===== config.mk =====
export PLATFORM = ihp-sg13g2
export DESIGN_NAME = sine_voice_scheduler
export DESIGN_NICKNAME = d
export VERILOG_FILES = /design/src/rtl/sine_sched_pkg.sv /design/src/rtl/sine_phase_fold.sv /design/src/rtl/sine_voice_scheduler.sv
export SDC_FILE = /design/constraint.sdc
export NUM_CORES = 1
export LEC_CHECK = 0
export ABC_AREA = 0
export BUFFER_PORTS_ARGS = -buffer_cell sg13g2_buf_2
export CAP_MARGIN = 20
export CORE_ASPECT_RATIO = 1.1
export CORE_MARGIN = 22
export CORE_UTILIZATION = 60
export DETAILED_ROUTE_END_ITERATION = 10
export PLACE_DENSITY = 0.83
export SLEW_MARGIN = 20
export SYNTH_ARGS = -nofsm -noshare
export SYNTH_HDL_FRONTEND = slang
export SYNTH_SLANG_ARGS = --single-unit

===== constraint.sdc =====
create_clock -name clk -period 5.2 [get_ports clk]
set_clock_uncertainty 0.2 [all_clocks]
set_input_delay 0.52 -clock clk [delete_from_list [all_inputs] [get_ports clk]]
set_output_delay 0.52 -clock clk [all_outputs]
set_load 0.005 [all_outputs]

===== src/rtl/sine_sched_pkg.sv =====
// Shared widths and FSM state encoding for the sine voice scheduler and its phase fold helper.
package sine_sched_pkg;

    localparam int PHASE_W  = 22;
    localparam int STEP_W   = 20;
    localparam int ROM_AW   = 10;
    localparam int SAMPLE_W = 16;
    localparam int FRAC_W   = PHASE_W - 2 - ROM_AW;

    typedef enum logic [1:0] {
        IDLE,
        ADDR,
        ACC,
        OUT
    } state_t;

endpackage


===== src/rtl/sine_phase_fold.sv =====
// Folds the integer part of a 22-bit phase into a quarter-wave ROM address plus a sign flag.
module sine_phase_fold
    import sine_sched_pkg::*;
(
    input  logic [PHASE_W-1:FRAC_W] i_phase,
    output logic [ROM_AW-1:0]       o_rom_addr,
    output logic                    o_negate
);

    always_comb begin
        o_negate   = i_phase[PHASE_W-1];
        o_rom_addr = i_phase[PHASE_W-2] ? ~i_phase[PHASE_W-3:FRAC_W] : i_phase[PHASE_W-3:FRAC_W];
    end

endmodule


===== src/rtl/sine_voice_scheduler.sv =====
// Time-multiplexes one registered sine ROM across NUM_VOICES phase accumulators and mixes them.
// Optional sticky request-while-busy flag enabled by defining SINE_SCHED_OVERRUN_EN.
module sine_voice_scheduler
    import sine_sched_pkg::*;
#(
    parameter int NUM_VOICES  = 3,
    parameter int VOICE_SHIFT = $clog2(NUM_VOICES)
) (
    input  logic                         clk,
    input  logic                         reset,
    input  logic                         generate_next,
    input  logic [NUM_VOICES-1:0]        voice_en,
    input  logic [NUM_VOICES*STEP_W-1:0] step_size,
    output logic [ROM_AW-1:0]            rom_addr,
    input  logic [SAMPLE_W-1:0]          rom_dout,
    output logic [SAMPLE_W-1:0]          sample,
    output logic                         sample_ready,
    output logic                         busy
`ifdef SINE_SCHED_OVERRUN_EN
    ,
    output logic                         overrun
`endif
);

    localparam int IDX_W = $clog2(NUM_VOICES);
    localparam int ACC_W = SAMPLE_W + $clog2(NUM_VOICES);

    state_t                     r_state;
    state_t                     w_state_next;
    logic [IDX_W-1:0]           r_idx;
    logic [NUM_VOICES-1:0]      r_en;
    logic [STEP_W-1:0]          r_step  [NUM_VOICES];
    logic [PHASE_W-1:0]         r_phase [NUM_VOICES];
    logic signed [ACC_W-1:0]    r_acc;
    logic [SAMPLE_W-1:0]        r_sample;

    logic [PHASE_W-1:0]         w_cur_phase;
    logic [ROM_AW-1:0]          w_fold_addr;
    logic                       w_negate;
    logic                       w_last;
    logic signed [ACC_W-1:0]    w_mag;
    logic signed [ACC_W-1:0]    w_term;
    logic signed [ACC_W-1:0]    w_acc_next;

    assign w_cur_phase = r_phase[r_idx];
    assign w_last      = (r_idx == IDX_W'(NUM_VOICES - 1));

    sine_phase_fold u_fold (
        .i_phase    (w_cur_phase[PHASE_W-1:FRAC_W]),
        .o_rom_addr (w_fold_addr),
        .o_negate   (w_negate)
    );

    always_comb begin
        w_mag      = $signed({{(ACC_W-SAMPLE_W){1'b0}}, rom_dout});
        w_term     = '0;
        if (r_en[r_idx]) begin
            w_term = w_negate ? -w_mag : w_mag;
        end
        w_acc_next = r_acc + w_term;
    end

    always_comb begin
        w_state_next = r_state;
        case (r_state)
            IDLE: if (generate_next) w_state_next = ADDR;
            ADDR: w_state_next = ACC;
            ACC:  w_state_next = w_last ? OUT : ADDR;
            OUT:  w_state_next = IDLE;
            default: w_state_next = IDLE;
        endcase
    end

    always_ff @(posedge clk or posedge reset) begin
        if (reset) begin
            r_state  <= IDLE;
            r_idx    <= '0;
            r_en     <= '0;
            r_acc    <= '0;
            r_sample <= '0;
            for (int unsigned i = 0; i < NUM_VOICES; i++) begin
                r_step[i]  <= '0;
                r_phase[i] <= '0;
            end
        end else begin
            r_state <= w_state_next;
            case (r_state)
                IDLE: begin
                    if (generate_next) begin
                        r_en  <= voice_en;
                        r_acc <= '0;
                        r_idx <= '0;
                        for (int unsigned i = 0; i < NUM_VOICES; i++) begin
                            r_step[i] <= step_size[i*STEP_W +: STEP_W];
                        end
                    end
                end
                ACC: begin
                    r_acc <= w_acc_next;
                    // A disabled voice parks at phase 0 so re-enabling restarts the note cleanly.
                    r_phase[r_idx] <= r_en[r_idx] ? (w_cur_phase + {2'b00, r_step[r_idx]}) : '0;
                    if (w_last) begin
                        // Sample is loaded on the way into OUT so it is valid alongside sample_ready.
                        r_sample <= SAMPLE_W'(w_acc_next >>> VOICE_SHIFT);
                    end else begin
                        r_idx <= r_idx + IDX_W'(1);
                    end
                end
                default: ;
            endcase
        end
    end

    assign rom_addr     = (r_state == ADDR) ? w_fold_addr : '0;
    assign sample       = r_sample;
    assign sample_ready = (r_state == OUT);
    assign busy         = (r_state != IDLE);

`ifdef SINE_SCHED_OVERRUN_EN
    always_ff @(posedge clk or posedge reset) begin
        if (reset) begin
            overrun <= 1'b0;
        end else if (generate_next && busy) begin
            overrun <= 1'b1;
        end
    end
`endif

endmodule

==> run summary, run 1 <==
The number of nets with antenna violations after routing is 0. The number of gates given a new drive strength after cts is 0. The total length of routed wires is roughly 35000 µm. The path depth of the worst reg2reg path is 17. The final critical delay including setup and external delays is 3.439 ns. The number of instances in the synthesized netlist is approximately 1100. The HPWL after detailed placement is about 27000 µm. The proportion of power drawn by combinational gates came out at approximately 36%. The net count of the mapped netlist is roughly 1200. The clock-pin transition on the worst setup and hold timing paths came out at around 0.03 ns. The part of the Yosys area used for sequential elements came out at approximately 44%. The endpoint identified for the worst register-to-register timing path is r_phase[43].

From bottom edge to top edge, the die measures 228.3 µm. In this run the post-CTS setup repair buffer count came out at 0. The register-to-register setup slack is ~1.8 ns. The number of global-route vias before repair came to about 8200. The worst path arrival time is 3.49 ns. The synthesized netlist contains 36 unique library cells. The maximum number of pins on one net before global-route repair came out at 17. Port buffering added 109 buffers.

Of all nets on the critical path, the largest fanout is 8. The total instance count after detailed placement came out at between 1000 and 1500. After synthesis, the cell types taking the most area are dfrbpq_1 44%, mux2_1 17%, xnor2_1 4.4%. The number of rows created at floorplan came out at between 40 and 50. The total clock sinks is ~170.

The area of the placeable core came out at 30310 µm². The initial core utilization came out at about three fifths. The post-synthesis area per instance came out at around 17 µm². The number of buffers on the longest clock path is 3. The fraction of final layout cells with drive strength greater than 1 came out at approximately 13%. Counting the buffers created by CTS gives 49. The clock network burns 21.2% of the power. The run finished, with violations left. The weighted congestion reported at the end of routability-driven placement is between 0.5 and 0.6.

The layout net count came out at between 1000 and 1500. STA classifies the critical path startpoint as a flip-flop. The DRC violation count after routing came out at 0. Across the VDD grid, the largest voltage drop is between 4 and 5 mV. The per-cell routed wire length came out at roughly 28 µm. By count the netlist is led by 174 x mux2_1, 167 x dfrbpq_1, 88 x o21ai_1. The sequential cell fraction of total power is 42.9%. The number of slew-limit violations in the final report was 0. The max-fanout violation count came out at 1. Summed over all instances, the cell type with the most area after synthesis is dfrbpq_1. The antenna diode count came out at 0. The initial antenna violation count is 0. The power consumption came out at between 6000 and 7000 µW. The first-pass detailed-route iteration total came out at 5.

The final count of hold timing violations is 0. The number of top-level design ports came out at 110. The synthesis-to-finish area growth is 12.58%. Yosys instantiated no cell more often than mux2_1. The clock tree from TritonCTS is built. The endpoint with the worst hold slack is sample[13]. In this run the horizontal extent of the chip is between 200 and 250 µm. The first-pass GRT wire length is approximately 55000 µm. The critical path start-end classification is reg -> reg. The total via count after detailed routing is about 8300.

The Yosys warning count came out at 1. The count of fill cells added during filler insertion came out at 1353. The deepest level of the CTS H-tree came out at 5. The post-synthesis cell area came out at 18530 µm². The startpoint identified for the worst register-to-register timing path is r_idx[1]. The worst-skew pair later-pin latency is 0.39 ns. Across all hold checks on the routed design, the worst slack comes to between 0.07 and 0.08 ns.

The final setup TNS came out at 0 ns. The iteration-0 DRC count of the detailed router is 536. The buffer cell driving the clock tree root is buf_8. For this design the static power due to leakage is roughly 0.75 µW. For the pin with the worst max-slew slack, the measured transition is 0.6556 ns. The worst-case headroom to the max-slew limit came out at about three quarters. At the worst endpoint, the required time is 5.26 ns. The share of the cycle needed by the critical path after routing is 66.14%. In the synthesized netlist the dominant register cell turns out to be dfrbpq_1. The register bit total from synthesis came out at about 170. The top-area cell type share of the netlist area came out at between 40 and 50%. The startpoint identified for the worst hold timing path is sample[13]. The number of non-filler instances in the completed layout came out at 1247. The via count normalized by instance count came out at roughly 6.7.

The switching part of the total is a little under 30%. The worst setup path is captured at a flip-flop. The cell depth of the worst min-delay path came out at 2. The total congestion overflow after global routing came out at 0. The tightest min-delay check is of the reg -> reg type. The cell internal power dissipation is approximately 4500 µW. The number of hold buffers added after CTS came out at 0. Setup repair after global routing left no endpoint under its margin.

The total of max-cap violations is 0. Summed over all nets, the switching power comes to between 1500 and 2000 µW. The cell area power density came out at around 300 nW/µm². The well tap count is 0. The maximum frequency from static timing analysis came out at 290.8 MHz. The setup-violating endpoint count in the final report is 0. The final cell utilization of the core is between 60 and 70%. The global-route usage over all layers came out at under 10%. The die outline area came out at 48310 µm². The final reports fail on fanout limit.
metal layers:
metal | GRT usage [%] | wire [µm] | up-vias
Metal1 | - | - | 4221
Metal2 | 26.10 | 18750 | 3826
Metal3 | 14.20 | 14640 | 294
Metal4 | 0.07456 | 1666 | 4
Metal5 | 0 | 21 | -
flip-flops by register name, summed over array words and instances (netlist names):
name / count
r_phase: 66
r_state: 2
r_acc: 18
r_step: 60
r_idx: 2
r_en: 3
sample: 16
worst max-delay path by stage:
stage,cells past startpoint,slack [ns],to,from
after floorplan,1,1.43,r_acc[0],reset
final,17,1.76,r_phase[43],r_idx[1]
after global placement,17,1.96,r_phase[21],r_idx[1]
after detailed placement,17,1.80,r_phase[43],r_idx[1]
after CTS,17,1.77,r_phase[43],r_idx[1]
after global routing,17,1.43,r_phase[43],r_idx[1]
area by class of cell:
type / instances / area, µm² / share of cell area (%)
Inverter: 32 / 174.2 / 0.8348
Timing Repair Buffer: 213 / 1744 / 8.357
Sequential cell: 167 / 8181 / 39.21
Multi-Input combinational cell: 779 / 9224 / 44.21
Clock inverter: 7 / 38.10 / 0.1826
Clock buffer: 49 / 1504 / 7.209
critical path, cell delays in order (launching register included):
cell and delay, ns:
dfrbpq_1 0.20, buf_1 0.15, nor2b_2 0.17, buf_1 0.19, buf_1 0.20, buf_1 0.21
a22oi_1 0.14, nor2_1 0.15, a21oi_1 0.08, and2_1 0.10, a221oi_1 0.30, a221oi_1 0.28
o21ai_1 0.18, nand3_1 0.15, a221oi_1 0.23, o21ai_1 0.13, xnor2_1 0.14, o21ai_1 0.11
power by group through the flow:
stage	Clock, µW	Combinational [µW]	Sequential, µW
detailed placement	0	2230	2730
floorplan	0	1840	2640
CTS	1350	2260	2720
global route	1410	2490	2760
finish	1340	2270	2710
global placement	0	2170	2710
cell families (layout without fill, tap and decap cells):
logic type	count (synthesis)	in the layout	synth area share [%]
buf+inv	126	301	6.090
mux	174	174	17.04
flops	167	167	44.15
compound gates	212	212	11.84
simple gates	317	317	14.94
xor+xnor	76	76	5.953
stage by stage:
step | cell area (µm²) | setup slack [ns]
after detailed placement | 19320 | 1.801
after global routing | 20870 | 1.432
final | 20870 | 1.761
after CTS | 20870 | 1.767
after global placement | 19320 | 1.965
after floorplan | 18530 | 1.432
cell usage in the layout (no fill, tap or decap), types with 36 or more instances in the layout:
cell type / instances
a21oi_1: 36
a22oi_1: 46
buf_1: 104
buf_2: 109
dfrbpq_1: 167
inv_1: 39
mux2_1: 174
nand2_1: 83
nor2_1: 84
o21ai_1: 88
xnor2_1: 56
No activity file was read; power rests on OpenSTA's default activity.
==> inputs of run 2 (changes only) <==
- clock period: 5.2 -> 3.5 ns (I/O delays scaled with it)
==> run 2 against run 1 <==
Effect of this change:
- the flow still finishes with violations (fanout limit)
- via count rose by 6.4%
- critical path depth did not move
- power rose by 52%
- wire length rose by 14%
- sequential share of layout area fell by 2.0 points
- register-to-register slack got worse by 1.4 ns
- sequential cell count did not move
- utilization rose by 3.7 points
- die area did not move
- sequential power rose by 50%
- global-route usage rose by 1.3 points
- critical endpoint unchanged
- highest routed layer unchanged
==> run summary, run 2 (synthesized netlist as in run 1, its figures left out) <==
The cell internal power dissipation is about 6700 µW. Entering global routing, the biggest net connects 17 pins. The most frequent standard cell in the layout excluding fill and tap cells is mux2_1.

The proportion of power drawn by combinational gates is a little under two fifths. The area taken by flip-flops and latches came out at slightly above 8000 µm². The per-cell routed wire length came out at 30.30 µm. The least setup slack across all paths after layout came out at between 0.3 and 0.4 ns. The setup-violating endpoint count in the final report came out at 0.

The first-pass detailed-route iteration total is 5. The number of global-route vias before repair is 8738. The cell area power density is 436.6 nW/µm².

In this run switching power makes up 30.28% of total power. The path depth of the worst reg2reg path is 17. The flow ran to the end, but the final reports show violations.

The total length of routed wires came out at 40060 µm. The number of nets with antenna violations after routing is 0. At the placement stage, the worst setup path has a slack of around 0.32 ns. The number of top-level design ports came out at between 100 and 150. Compared with the post-synthesis result, the final layout area differs by 18.63%. Subtracting the final worst setup slack from the clock period gives approximately 3.2 ns. The final reports fail on fanout limit. Global routing finished with a remaining overflow of 0.

The number of flip-flops under the largest register name came out at 66. The slew at the pin closest to its max-slew limit is around 0.77 ns. The tree is rooted in a buf_8. The total via count after detailed routing is ~9000. The critical path start-end classification is reg -> reg. The share of the cycle needed by the critical path after routing came out at 90.88%. The largest registers in the layout are r_phase (66), r_step (60), r_acc (18). The max-fanout violation count is 1. The later pin in the worst-skew pair is clocked with a latency of between 0.3 and 0.4 ns. The antenna diode count came out at 0. The net switching component of the power came out at about 2900 µW.

In the final layout, the multi-input gates occupy just over 9000 µm². The well tap count came out at 0. In this run the worst hold path is classified as in -> async. The final count of hold timing violations is 0. The worst path arrival time is 3.21 ns. The core region is 30310 µm². The worst-case vdd ir drop came out at between 5 and 6 mV.

In the final layout, the share of cells above drive strength 1 is between 10 and 15%. The share of total power dissipated in the clock network is around a fifth. Setup repair after global routing left no endpoint under its margin. The slowest stage cell on the critical path is buf_1.

The clock-pin transition on the worst setup and hold timing paths is 0.03 ns. The largest single stage delay on the critical path is 0.27 ns. The floorplan step defined a die boundary enclosing 48310 µm². Data on the critical path is required at its endpoint by ~3.5 ns.

The number of gates given a new drive strength after cts is 0. The maximum fanout count along the critical path is 8. The element type at the critical path start is a flip-flop. The global-route usage over all layers came out at between 10 and 15%. TritonCTS built the clock tree.

The count of fill cells added during filler insertion is ~1200. The sequential cell fraction of total power is between 40% and 50%. The number of slew-limit violations in the final report came out at 0.

The number of clock buffers added by TritonCTS is 49. Based on the critical path, the design can be clocked at up to 314.4 MHz. The deepest level of the CTS H-tree is 5.

The layout net count is ~1400. In the layout the commonest cells are 174 x mux2_1, 167 x dfrbpq_1, 114 x buf_1. The number of buffer cells added on primary ports is ~110. The final cell utilization of the core came out at 72.55%. In the final timing run, aggregate negative setup slack is 0 ns. The number of rows created at floorplan came out at between 40 and 50. The via count normalized by instance count came out at between 6 and 7. The total clock sinks came out at roughly 170. The initial core utilization is 61.15%. The register with the most flip-flops in the final layout is r_phase. The total of max-cap violations is 0. The chip width came out at roughly 210 µm.

At the end of routability-driven placement, the weighted congestion stood at 0.5485. After detailed routing, the number of remaining DRC violations is 0. The number of buffers on the longest clock path is 3. The HPWL after detailed placement came out at 27750 µm. The die extent in y is 228.3 µm. The initial antenna violation count came out at 0. In this run, the number of DRC markers left after iteration 0 of detailed routing was roughly 560. STA classifies the critical path endpoint as a flip-flop.

The first-pass GRT wire length came out at ~60000 µm. The worst-case headroom to the max-slew limit is 69.40%. Walking the worst path, the cells encountered are buf_1 -> buf_1 -> buf_1 -> mux2_1 -> nand2_1 -> and2_1 -> xnor2_1 -> nand4_1 -> nor2_1 -> a221oi_1 -> buf_2 -> o21ai_1 -> nand3_1 -> a221oi_1 -> o21ai_1 -> xnor2_1 -> o21ai_1. The static power due to leakage came out at approximately 0.70 µW.
==> run 2: layout make-up <==
class / count / area share [%]
timing repair buffer: 288 / 13.02
sequential: 167 / 37.21
clock inverter: 7 / 0.1733
inverter: 32 / 0.8005
multi-input combinational: 779 / 41.95
clock buffer: 49 / 6.841
==> run 2: worst paths after layout <==
kind,startpoint,endpoint,slack [ns]
min in group clk,sample[10],sample[10],0.08
min reg2reg,sample[10],sample[10],0.08
max,r_idx[0],r_phase[43],0.32
max in group asynchronous,reset,r_phase[40],2.08
min,reset,r_step[44],0.03
max reg2reg,r_idx[0],r_phase[43],0.32
==> run 2: critical path, delay by kind of cell (launching register included) <==
family                 cells  cell delay [ns]
AO/OA/AOI/OAI              5             0.72
multiplexers               1             0.22
flip-flops                 1             0.24
buffers and inverters      4             0.80
AND/OR/NAND/NOR            5             0.60
XOR/XNOR                   2             0.26
==> run 2: repair_timing <==
action | 4_1_cts | 5_1_grt
endpoints found under the hold margin | 63 | 0
hold buffers | 63 | 0
setup buffers | 0 | 3
endpoints found under the setup margin | 0 | 3
==> run 2: layer usage <==
metal | track usage (%) | routed length, µm | part of all wire (%) | up-vias
Metal5 | 0 | 24 | 0.060 | -
Metal4 | 0.6897 | 2512 | 6.3 | 2
Metal3 | 14.88 | 15390 | 38 | 351
Metal2 | 30.70 | 22130 | 55 | 4159
Metal1 | - | - | - | 4365
==> run 2: metrics by stage <==
stage | area (µm²) | cells | power, µW | hold WS, ns
after floorplan | 18540 | 1072 | 6641 | 0.06225
after global placement | 19390 | 1200 | 7268 | 0.07286
after detailed placement | 19390 | 1200 | 7406 | 0.07575
after CTS | 21960 | 1319 | 9445 | 0.003907
after global routing | 21990 | 1322 | 10060 | 0.01033
final | 21990 | 1322 | 9600 | 0.03229
==> run 2: power by group through the flow <==
| stage | Combinational (µW) | Clock (µW) | Sequential [µW] |
|---|---|---|---|
| 6_report | 3540 | 2000 | 4070 |
| 5_1_grt | 3850 | 2090 | 4130 |
| 4_1_cts | 3410 | 1990 | 4050 |
| 3_5_place_dp | 3350 | 0 | 4060 |
| 3_3_place_gp | 3230 | 0 | 4040 |
| 2_1_floorplan | 2730 | 0 | 3910 |
==> inputs of run 3 (changes only) <==
- SYNTH_HIERARCHICAL: not set -> 1
==> run 3 against run 2 <==
Effect of this change:
- the run still ends with fanout limit unresolved
- via count increased by 2.9%
- cell area grew 0.17%
- first-iteration DRC count rose by 17%
- wire length up 0.98%
- synthesized cell count up 3.7%
- worst hold slack better by 0.050 ns
- synthesized area is 0.58% lower
- utilization grew 0.34 points
==> run summary, run 3 <==
In this run the deepest clock path goes through 3 buffers. The biggest area contributor in the post-synthesis netlist is dfrbpq_1. The count of fill cells added during filler insertion came out at about 1200.

The maximum number of pins on one net before global-route repair came out at 17. The chip width came out at around 210 µm. Based on the critical path, the design can be clocked at up to ~310 MHz. The max-fanout violation count is 1.

The initial antenna violation count is 0. By startpoint and endpoint, the worst setup path is classified as reg -> reg. Once placement finished, the instance area stood at 19420 µm².

The proportion of power drawn by the clock network came out at a little over a fifth. The data required time at the worst endpoint is about 3.6 ns. The maximum fanout count along the critical path came out at 8. The largest registers in the layout are r_phase (66), r_step (60), r_acc (18). The worst path arrival time came out at about 3.3 ns. The path depth of the worst reg2reg path came out at 15. The worst-case vdd ir drop is around 3.7 mV.

Of the total power, registers draw a little over two fifths. The H-tree was split into 5 levels. The clock tree from TritonCTS is built.

Global routing consumed, over all layers together, 11.25% of the routing resources. Counting instances in the post-synthesis netlist gives the leading cell types as 167 x dfrbpq_1, 157 x mux2_1, 121 x nand2_1. The area of the placeable core is 30220 µm².

The cell area power density came out at ~440 nW/µm². The DRC violation count after routing came out at 0. The net switching component of the power came out at 3012 µW. The total clock sinks is 167. The first global-routing pass estimated about 63000 µm of wire.

The number of slew-limit violations in the final report came out at 0. The clock-pin transition on the worst setup and hold timing paths came out at 0.03 ns. The total congestion overflow after global routing is 0. TritonCTS created between 40 and 50 clock buffers.

The design received a total of 0 well taps at floorplan. The net count of the finished layout is ~1400. The via count normalized by instance count is ~6.7.

Once layout is done, the placed cells without fillers occupy 22030 µm². The number of rows created at floorplan is 48. The power consumption came out at a little under 10000 µW. The iteration-0 DRC count of the detailed router is 654. Setup total negative slack on the finished layout was measured at 0 ns.

The first-pass detailed-route iteration total is 5. The initial core utilization is 60.98%. The most prevalent standard cell on the critical path is a221oi_1. The number of flip-flops under the largest register name is 66. The floorplan step defined a die boundary enclosing 48090 µm². The number of buffer cells added on primary ports came out at around 110. The number of instances in the synthesized netlist is 1112. Of the cells placed in the final design, the portion with a size suffix greater than 1 is 12.38%. The clock reaches the later pin of the worst-skew pair after 0.37 ns. At the pin with the least slew margin, the transition time is around 0.37 ns.

The most common flop cell mapped by yosys is dfrbpq_1. The net count of the mapped netlist is around 1200. Among all stages on the critical path, the largest delay is contributed by a221oi_1. The checks that failed: fanout limit. The cell internal power dissipation came out at around 6600 µW. The worst setup path is captured at a flip-flop. The top-area cell type share of the netlist area is 44.40%. The proportion of power drawn by combinational gates came out at 37.1%.

The part of the Yosys area used for sequential elements came out at 44.40%. In this run, synthesis produced a sequential element count of approximately 170. The number of top-level design ports came out at 110. Relative to the synthesized area, the layout overhead comes to 19.53%. The element type at the critical path start is a flip-flop.

The total length of routed wires came out at 40450 µm. The final cell utilization of the core is between 70% and 80%. The number of nets with antenna violations after routing came out at 0. The final critical delay including setup and external delays came out at approximately 3.2 ns. Yosys printed 4 warnings. The worst-case headroom to the max-slew limit came out at a little under nine tenths. Ranked by flip-flop count, first place goes to r_phase. The path category of the worst min-delay check is reg -> reg.

The final count of hold timing violations is 0. The share of the cycle needed by the critical path after routing came out at approximately 91%. The per-cell routed wire length came out at about 30 µm. The number of global-route vias before repair came out at 8981. The wire-length estimate of the detail-placed layout is 27770 µm.

The post-synthesis cell area came out at around 18000 µm². The die extent in y is 227.8 µm. The number of distinct library cells after synthesis is 34. The run finished, with violations left.

The total via count after detailed routing is around 9000. The library cell used most frequently in the layout, excluding fill and tap cells, is dfrbpq_1. The repair_antennas step left the layout with diodes totalling 0.

The cell depth of the worst min-delay path came out at 2. The register-to-register setup slack came out at approximately 0.31 ns. The setup-violating endpoint count in the final report came out at 0. The weighted congestion reported at the end of routability-driven placement is about 0.54. Setup repair after global routing left no endpoint under its margin. The longest individual stage delay on the worst path is between 0.2 and 0.3 ns. In the post-synthesis netlist, the biggest area contributors are dfrbpq_1 44%, mux2_1 15%, nand2_1 4.8%. The switching part of the total came out at a little under a third. The library cells used most frequently in the layout, excluding fill and tap cells, are 167 x dfrbpq_1, 157 x mux2_1, 121 x nand2_1. The total of max-cap violations came out at 0. The static power due to leakage came out at between 0.6 and 0.7 µW.

The library cell with the highest instance count after synthesis is dfrbpq_1. The cell sitting at the root of the clock tree is a buf_8. The post-synthesis area per instance came out at roughly 17 µm². Walking the worst path, the cells encountered are nor2b_1 -> nand2_1 -> o21ai_1 -> buf_1 -> a21oi_1 -> o21ai_1 -> xor2_1 -> a221oi_1 -> a21o_1 -> a221oi_1 -> nor4_2 -> a21oi_1 -> a221oi_1 -> and2_1 -> mux2_1.
-- run 3: cell count changes in the layout (fill, tap and decap cells not counted), sizes merged, moves of 10 or more --
cell,change
buf,-14
inv,+19
mux2,-17
nand2,+38
nand3,+10
nor2,-15
xnor2,-11
-- run 3: area by class of cell --
cell class              instances  area (µm²)  share of cell area [%]
multi-input cells             808        9241                   41.96
clock buffers                  49        1504                   6.829
inverters                      51       281.2                   1.277
flip-flops and latches        167        8181                   37.14
clock inverters                 7       38.10                  0.1730
repair buffers                275        2780                   12.62
-- run 3: power by group through the flow --
stage	Combinational, µW	Sequential, µW	Clock [µW]
final	3580	4040	2020
after global routing	3910	4100	2110
after CTS	3500	4020	2010
after detailed placement	3400	4040	0
after global placement	3310	4010	0
after floorplan	2670	3920	0
-- run 3: metal layers --
layer | share of wire, % | GRT usage (%) | up-vias | wire length (µm)
Metal5 | 0.12 | 0 | - | 49
Metal4 | 5.9 | 0.8314 | 6 | 2384
Metal3 | 40 | 15.16 | 364 | 16000
Metal2 | 54 | 31.08 | 4286 | 22020
Metal1 | - | - | 4475 | -
-- run 3: cells by family after synthesis --
kind of cell | Yosys count | synth area share (%)
AOI/OAI and AO/OA | 217 | 12.00
xor gates and xnor gates | 70 | 5.515
buffers and inverters | 137 | 5.455
DFF | 167 | 44.40
muxes | 157 | 15.46
and+or+nand+nor | 364 | 17.16
-- run 3: path summary, 6_finish.rpt --
check | startpoint | to
max | r_idx[0] | r_acc[14]
min | sample[2] | sample[2]
max reg2reg | r_idx[0] | r_acc[14]
min reg2reg | sample[2] | sample[2]
max in group asynchronous | reset | r_step[16]
min in group asynchronous | reset | r_step[41]
-- run 3: worst max-delay path, delay by kind of cell, from the launching register on --
kind	cells	cell delay (ns)
AOI/OAI and AO/OA	8	1.49
xor gates and xnor gates	1	0.14
buffers and inverters	1	0.24
DFF	1	0.25
muxes	1	0.09
and+or+nand+nor	4	0.67
-- run 3: through the flow --
step	worst slack, ns	instances	hold slack, ns
3_5_place_dp	0.3752	1235	0.07368
3_3_place_gp	0.4855	1235	0.07060
5_1_grt	0.08146	1357	0.09984
2_1_floorplan	0.03169	1112	0.06049
4_1_cts	0.2975	1355	0.08448
6_report	0.3078	1357	0.08269
-- run 3: timing repair --
action / CTS / global route
hold buffers: 64 / 0
setup buffers: 0 / 2
setup endpoints to repair: 0 / 6
resized for setup: 0 / 0
hold endpoints to repair: 64 / 0
